$ cat config.mk
export PLATFORM = asap7
export DESIGN_NAME = commit_trace_buffer
export DESIGN_NICKNAME = d
export VERILOG_FILES = /design/src/rtl/commit_trace_buffer.sv
export SDC_FILE = /design/constraint.sdc
export NUM_CORES = 2
export LEC_CHECK = 0
export BUFFER_PORTS_ARGS = -buffer_cell BUFx2_ASAP7_75t_R
export CAP_MARGIN = 10
export CORE_ASPECT_RATIO = 1.75
export CORE_MARGIN = 1
export CORE_UTILIZATION = 50
export CORNER = BC
export DETAILED_ROUTE_END_ITERATION = 10
export GPL_TIMING_DRIVEN = 0
export HOLD_SLACK_MARGIN = 2.0
export PLACE_DENSITY = 0.8
export REMOVE_ABC_BUFFERS = 1
export SYNTH_ARGS = -nofsm -noshare
export SYNTH_HDL_FRONTEND = slang
export SYNTH_SLANG_ARGS = --single-unit
$ cat constraint.sdc
# times in ps, capacitances in fF
create_clock -name clk -period 330 [get_ports clk]
set_input_delay 99 -clock clk [delete_from_list [all_inputs] [get_ports clk]]
set_output_delay 99 -clock clk [all_outputs]
set_load 2 [all_outputs]
$ cat src/rtl/commit_trace_buffer.sv
// Retirement trace buffer: captures retired instructions into a circular
// store, freezes on trigger/post-count (MODE 0) or on full (MODE 1), then
// drains the frozen window oldest-first over a valid/ready port.
module commit_trace_buffer #(
  parameter int DEPTH     = 32,
  parameter int POST_TRIG = 8,
  parameter int STAMP_W   = 16,
  parameter int MODE      = 0
) (
  input  logic               clk,
  input  logic               rst,
  input  logic               en_i,
  input  logic               ret_valid_i,
  input  logic [31:0]        ret_pc_i,
  input  logic [31:0]        ret_instr_i,
  input  logic [31:0]        ret_rd_data_i,
  input  logic [4:0]         ret_rd_i,
  input  logic               ret_rf_wr_en_i,
  input  logic               trig_ext_i,
  input  logic               trig_pc_en_i,
  input  logic [31:0]        trig_pc_i,
  input  logic               rearm_i,
  input  logic               rd_ready_i,
  output logic               rd_valid_o,
  output logic [31:0]        rd_pc_o,
  output logic [31:0]        rd_instr_o,
  output logic [31:0]        rd_rd_data_o,
  output logic [4:0]         rd_rd_o,
  output logic               rd_rf_wr_en_o,
  output logic [STAMP_W-1:0] rd_stamp_o,
  output logic               rd_last_o,
  output logic [1:0]         state_o,
  output logic [$clog2(DEPTH):0] count_o,
  output logic               wrapped_o,
  output logic               triggered_o
);

  localparam int AW = $clog2(DEPTH);
  localparam int CW = AW + 1;
  localparam logic [CW-1:0] FULL = CW'(DEPTH);

  typedef enum logic [1:0] {
    ARMED  = 2'b00,
    POST   = 2'b01,
    FROZEN = 2'b10,
    DONE   = 2'b11
  } state_t;

  state_t             state_reg, state_next;
  logic [AW-1:0]      wr_ptr_reg, wr_ptr_next, rd_ptr_reg;
  logic [CW-1:0]      count_reg, count_next, remain_reg;
  logic [AW-1:0]      post_cnt_reg, post_cnt_next;
  logic [STAMP_W-1:0] stamp_reg;
  logic               wrapped_reg, triggered_reg;
  logic               cap, trig, xfer, freeze, rd_valid;

  logic [31:0]        pc_mem    [DEPTH];
  logic [31:0]        instr_mem [DEPTH];
  logic [31:0]        data_mem  [DEPTH];
  logic [4:0]         rd_mem    [DEPTH];
  logic               wen_mem   [DEPTH];
  logic [STAMP_W-1:0] stamp_mem [DEPTH];

  // Capture / trigger / transfer decode; rearm suppresses a same-cycle capture
  always_comb begin
    cap  = en_i && ret_valid_i && !rearm_i && (state_reg == ARMED || state_reg == POST);
    trig = (MODE == 0) && (state_reg == ARMED) &&
           (trig_ext_i || (trig_pc_en_i && cap && ret_pc_i == trig_pc_i));
    xfer = (state_reg == FROZEN) && (remain_reg != '0) && rd_ready_i;
    wr_ptr_next = cap ? wr_ptr_reg + 1'b1 : wr_ptr_reg;
    count_next  = (cap && count_reg != FULL) ? count_reg + 1'b1 : count_reg;
  end

  // Next-state logic; the triggering retirement counts toward the post window
  always_comb begin
    state_next    = state_reg;
    post_cnt_next = post_cnt_reg;
    case (state_reg)
      ARMED: begin
        if (MODE == 0) begin
          if (trig) begin
            if (POST_TRIG == 0 || (cap && POST_TRIG == 1)) begin
              state_next = FROZEN;
            end else begin
              post_cnt_next = cap ? AW'(POST_TRIG - 1) : AW'(POST_TRIG);
              state_next    = POST;
            end
          end
        end else if (cap && count_next == FULL) begin
          state_next = FROZEN;
        end
      end
      POST: begin
        if (cap) begin
          post_cnt_next = post_cnt_reg - 1'b1;
          if (post_cnt_reg == AW'(1)) state_next = FROZEN;
        end
      end
      FROZEN: begin
        if (remain_reg == '0 || (xfer && remain_reg == CW'(1))) state_next = DONE;
      end
      default: state_next = state_reg;
    endcase
    freeze = (state_next == FROZEN) && (state_reg != FROZEN);
  end

  // Control registers; rearm clears everything exactly like reset
  always_ff @(posedge clk) begin
    if (rst || rearm_i) begin
      state_reg     <= ARMED;
      wr_ptr_reg    <= '0;
      rd_ptr_reg    <= '0;
      count_reg     <= '0;
      remain_reg    <= '0;
      post_cnt_reg  <= '0;
      stamp_reg     <= '0;
      wrapped_reg   <= 1'b0;
      triggered_reg <= 1'b0;
    end else begin
      state_reg    <= state_next;
      wr_ptr_reg   <= wr_ptr_next;
      count_reg    <= count_next;
      post_cnt_reg <= post_cnt_next;
      stamp_reg    <= stamp_reg + 1'b1;
      if (cap && count_reg == FULL) wrapped_reg <= 1'b1;
      if (trig) triggered_reg <= 1'b1;
      if (freeze) begin
        // oldest surviving entry sits count positions behind the write pointer
        rd_ptr_reg <= wr_ptr_next - count_next[AW-1:0];
        remain_reg <= count_next;
      end else if (xfer) begin
        rd_ptr_reg <= rd_ptr_reg + 1'b1;
        remain_reg <= remain_reg - 1'b1;
      end
    end
  end

  // Entry storage written at the write pointer on each capture
  always_ff @(posedge clk) begin
    if (cap) begin
      pc_mem[wr_ptr_reg]    <= ret_pc_i;
      instr_mem[wr_ptr_reg] <= ret_instr_i;
      data_mem[wr_ptr_reg]  <= ret_rd_data_i;
      rd_mem[wr_ptr_reg]    <= ret_rd_i;
      wen_mem[wr_ptr_reg]   <= ret_rf_wr_en_i;
      stamp_mem[wr_ptr_reg] <= stamp_reg;
    end
  end

  // Readout port: fields read at rd_ptr and forced to zero when not valid
  always_comb begin
    rd_valid      = (state_reg == FROZEN) && (remain_reg != '0);
    rd_valid_o    = rd_valid;
    rd_last_o     = rd_valid && (remain_reg == CW'(1));
    rd_pc_o       = rd_valid ? pc_mem[rd_ptr_reg]    : '0;
    rd_instr_o    = rd_valid ? instr_mem[rd_ptr_reg] : '0;
    rd_rd_data_o  = rd_valid ? data_mem[rd_ptr_reg]  : '0;
    rd_rd_o       = rd_valid ? rd_mem[rd_ptr_reg]    : '0;
    rd_rf_wr_en_o = rd_valid ? wen_mem[rd_ptr_reg]   : 1'b0;
    rd_stamp_o    = rd_valid ? stamp_mem[rd_ptr_reg] : '0;
    state_o       = state_reg;
    count_o       = count_reg;
    wrapped_o     = wrapped_reg;
    triggered_o   = triggered_reg;
  end

endmodule

* Word level (Yosys, flattened, before mapping) *
Memory sizes are Yosys's and may differ from the RTL's. A register that Yosys moved wholly into a read port is not among the register bits.
Cells that the tools add are included.

operators by class
  reductions and logical operators = 24
  bitwise operators = 0
  multiply operators = 0
  mux-type cells = 35
  $lt $le $gt $ge = 0
  shift-type cells = 0
  div/mod/pow operators = 0
  add/sub/neg operators = 7
  equal/unequal tests = 11

operators by type and width
  operator                                                               count
  32-bit two-way mux                                                     3
  5-bit two-way mux                                                      18
  32-bit equality test                                                   1
  6-bit two-way mux                                                      3
  16-bit by 1-bit adder with 16-bit output, second input constant        1
  16-bit two-way mux                                                     1
  1-bit logical AND                                                      13
  5-bit by 1-bit adder with 5-bit output, second input constant          2
  5-bit case mux with 2 select lines                                     1
  2-bit two-way mux                                                      4
  6-bit by 1-bit adder with 6-bit output, second input constant          1
  6-bit by 1-bit equality test with 1-bit output, second input constant  1
  6-bit equality test, second input constant                             1
  6-bit logical NOT                                                      1
  2-bit != test, second input constant                                   3
  6-bit != test, second input constant                                   1
  2-bit case mux with 3 select lines                                     1
  6-bit nonzero test                                                     1
  6-bit by 1-bit subtractor with 6-bit output, second input constant     1
  5-bit by 1-bit equality test with 1-bit output, second input constant  1
  5-bit by 1-bit subtractor with 5-bit output, second input constant     1
  5-bit subtractor                                                       1
  2-bit equality test, second input constant                             2
  1-bit logical OR                                                       4
  other kinds (7)                                                        10

storage, ports and cells
  memory bits (read-only) = 0
  bits in registers = 47
  input bits = 142
  memory bits (writable) = 3776
  memories kept = 6
  latch bits = 0
  output and inout bits = 130
  word-level logic and storage cells = 92

memory list
  name       words  width  read ports  clocked after memory_dff  wr ports  RTL line  text
  data_mem   32     32     1           1                         1         59        logic [31:0] data_mem [DEPTH];
  instr_mem  32     32     1           1                         1         58        logic [31:0] instr_mem [DEPTH];
  pc_mem     32     32     1           1                         1         57        logic [31:0] pc_mem [DEPTH];
  stamp_mem  32     16     1           1                         1         62        logic [STAMP_W-1:0] stamp_mem [DEPTH];
  rd_mem     32     5      1           1                         1         60        logic [4:0] rd_mem [DEPTH];
  wen_mem    32     1      1           1                         1         61        logic wen_mem [DEPTH];

* Longest topological paths before layout *
  word-level depth = 14
  gate-level depth with buffers = 13
  depth with buffers taken out = 10

* Worst setup path before layout *
OpenSTA, ideal clock, no wires.

  kind = register to output
  from = reg with a tool-made name
  to = out rd_rd_data_o[12]
  arrival time = 251.4 ps
  data required time = 231.0 ps
  setup slack = -20.4 ps
  cell stages (with the launch flop) = 12
  path buffers = 5
  cell sequence = DFFHQNx1 -> BUFx2 -> BUFx3 -> BUFx2 -> BUFx2 -> BUFx2 -> NAND2x1 -> OA211x2 -> OA21x2 -> AO21x1 -> AO21x1 -> OA211x2

RTL lines
  element    RTL line  text
  to (decl)  27        output logic [31:0] rd_rd_data_o,

* Worst setup path in the final report *
  from = reg wr_ptr_reg[0]
  to = mem instr_mem[24][10]

RTL lines
  element                 RTL line  text
  from (decl)             50        logic [AW-1:0] wr_ptr_reg, wr_ptr_next, rd_ptr_reg;
  from (signal assigned)  121       wr_ptr_reg <= wr_ptr_next;
  to (decl)               58

Straight into the memory's write port.

==> reports/metrics.yaml <==
run_status:
  outcome: "finished, violations left"
  violations: "slew limit, setup timing"
cts:
  clk_path_buf_depth: 4
  numClockSinks: 3828
  clkTransAtPathRegs_ps: 18
  h-tree-depth: 4
  numCtsBuffers: 173
  clock_latency_ps: 122
  root_buffer: "BUFx24"
  cts_tree: "done"
yosys:
  syn_area_per_cell_um2: 0.124
  async_flop_share: 0
  ys_seq_area_frac: 0.430
  syn-cell-area_um2: 2600
  yosys_warnings: 1
  postSynthCellCount: 20900
  synth_ff_type: "DFFHQNx1"
  synth_cell_types: 34
  ys_ff_latch: 3828
route:
  drc: 0
  avgRoutedWirePerCell_um: 3.72
  ant_nets: 0
  drt_first_pass_iters: 6
  wl_um: 81500
  drt-initial-drc-count: 5667
  vias: 200000
  routed_via_density: 9.15
timing:
  slew_violations: 23
  max_freq_mhz: 1390
  tightest_slew_ps: 370
  relSlewSlack: -0.156
  hold_viol_final: 0
  setup_violations: 3115
  final.min_clock_period_ps: 719
  finalCritPeriodShare: 2.18
  skew_ps: 15.6
  rsz0062_at_grt: "yes"
  setup_ws_ps: -389
critical_path:
  crit_type: "register to register"
  arrival_ps: 829
  end_kind: "register"
  critPathMaxFanout: 61
  required_ps: 441
  crit_path_start_kind: "register"
worst_hold_path:
  holdCritPathClass: "register to register"
final_layout:
  fillCellCount: 22800
  drive_above_1_share: 0.259
  layout.nets: 20900
  diodes: 0
  seqCellArea_um2: 1120
  reg_top3: "data_mem: 1024 flops, instr_mem: 1024 flops, pc_mem: 1024 flops"
  area.growth.synth_to_final_pct: 10.1
  multi_input_area_um2: 1280
  final_util: 0.553
pwr:
  p_total_mw: 33.9
  peakVddDrop_mv: 9.63
  powerDensity_nw_per_um2: 11900
  leakage_nw: 2320
global_route:
  grt_use_m4: 0.0412
  grt.total_usage: 0.164
  m2_usage: 0.341
  grt_overflow: 0
  grt.busiest_layer: "M3"
  grt_pass1_vias: 171000
  grt_max_degree: 68
  grt_pass1_wl_um: 109000
  m3_usage: 0.365
placement:
  io_buffers: 271
  gp_congestion: 0.544
  place_ws_ps: -449
  dp_hpwl_um: 41700
floorplan:
  die_height_um: 97.4
  rows: 352
  io_pins: 272
  coreArea_um2: 5170
  die_area_um2: 5500
  die_w_um: 56.5
  start_util: 0.502
job:
  cap_violations: 0
[logic make-up (layout without fill, tap and decap cells)]
group | Yosys count | after routing | synth area share
simple gates | 6562 | 6567 | 0.221
fa+ha+maj | 3 | 3 | 0.000208
compound gates | 7051 | 7051 | 0.264
buf+inv | 3434 | 3359 | 0.0817
flops | 3828 | 3828 | 0.430
xor+xnor | 43 | 43 | 0.00265
[final cells by class]
type                    count  share of cell area
inverters                1316              0.0207
multi-input cells       13700               0.446
repair buffers           1732              0.0977
well taps                1058              0.0108
clock buffers             273              0.0326
repair inverters            6            0.000316
clock inverters            32             0.00106
flip-flops and latches   3828               0.390
[layout by cell type (no fill, tap or decap), types with 8 or more instances in the layout]
master,Yosys,final
AND2x2,1302,1265
OA21x2,465,465
AND3x4,0,17
BUFx24,0,188
AO221x1,80,80
OAI22x1,40,40
BUFx4f,0,58
INVx6,0,8
BUFx2,2095,617
NAND2x2,1,22
BUFx6f,0,139
INVx3,0,22
OA211x2,1360,1360
BUFx12,0,23
XOR2x2,30,30
AND3x1,941,918
AOI21x1,458,458
AO21x1,4558,4558
OR4x1,16,16
NOR2x1,2253,2248
OR3x1,445,440
BUFx12f,0,153
AND2x6,0,10
BUFx3,21,279
BUFx8,0,144
AND2x4,1,32
OAI21x1,78,78
BUFx10,0,18
BUFx16f,0,367
INVx1,1316,1310
NAND2x1,1484,1463
BUFx4,2,19
OR5x1,11,10
DFFHQNx1,3828,3818
OR2x2,95,93
XNOR2x2,13,13
[worst max-delay path, stage by stage (launching register included)]
cell and delay, ps:
DFFHQNx1 64, AND2x6 39, BUFx16f 30, BUFx16f 36, BUFx16f 57, AND2x4 60
BUFx16f 29, BUFx16f 42, NOR2x1 22, AO21x1 16
[cells in the mapped netlist (78+ instances only)]
cell	n	share of area
AO21x1	4558	0.15
DFFHQNx1	3828	0.43
NOR2x1	2253	0.076
BUFx2	2095	0.059
NAND2x1	1484	0.050
OA211x2	1360	0.061
INVx1	1316	0.022
AND2x2	1302	0.044
AND3x1	941	0.032
OA21x2	465	0.018
AOI21x1	458	0.021
OR3x1	445	0.015
OR2x2	95	0.0032
AO221x1	80	0.0045
OAI21x1	78	0.0035
[through the flow]
stage,setup TNS [ps],std cells,hold WS (ps),instance area (µm²)
floorplan,-5020720,18800,34.4,2440
global placement,-,20100,35.3,2490
detailed placement,-530701,20500,35.7,2620
CTS,-295868,21700,2.09,2820
global route,-389359,21900,29.1,2860
finish,-422579,21900,36.0,2860
[repair_timing]
item                                    in CTS  in global routing
hold buffers                               418                  0
cloned                                     219                 87
setup buffers                              211                160
endpoints found under the setup margin    3097               3364
pin swaps                                  207                232
hold endpoints to repair                  3123                  0
resized for setup                          517                258
[metal layers]
| layer | wire [µm] | share of wire |
|---|---|---|
| M7 | 57 | 0.00070 |
| M6 | 26 | 0.00032 |
| M5 | 3880 | 0.048 |
| M4 | 14100 | 0.17 |
| M3 | 41400 | 0.51 |
| M2 | 22100 | 0.27 |
[report_power, final]
group          internal (mW)  switching [mW]  total [mW]
combinational          0.719           0.682        1.40
clock                   8.45            6.22        14.7
sequential              17.7           0.147        17.9
total                   26.9            7.05        33.9
[final timing paths]
| check | start | endpoint | slack [ps] | cells after the start |
|---|---|---|---|---|
| worst max-delay path | wr_ptr_reg[0] | instr_mem[24][10] | -389 | 9 |
| worst min-delay path | stamp_mem[26][15] | stamp_mem[26][15] | 36 | 1 |
| worst max register to register | wr_ptr_reg[0] | instr_mem[24][10] | -389 | 9 |
| worst min register to register | stamp_mem[26][15] | stamp_mem[26][15] | 36 | 1 |
(Power assumes the default switching activity.)
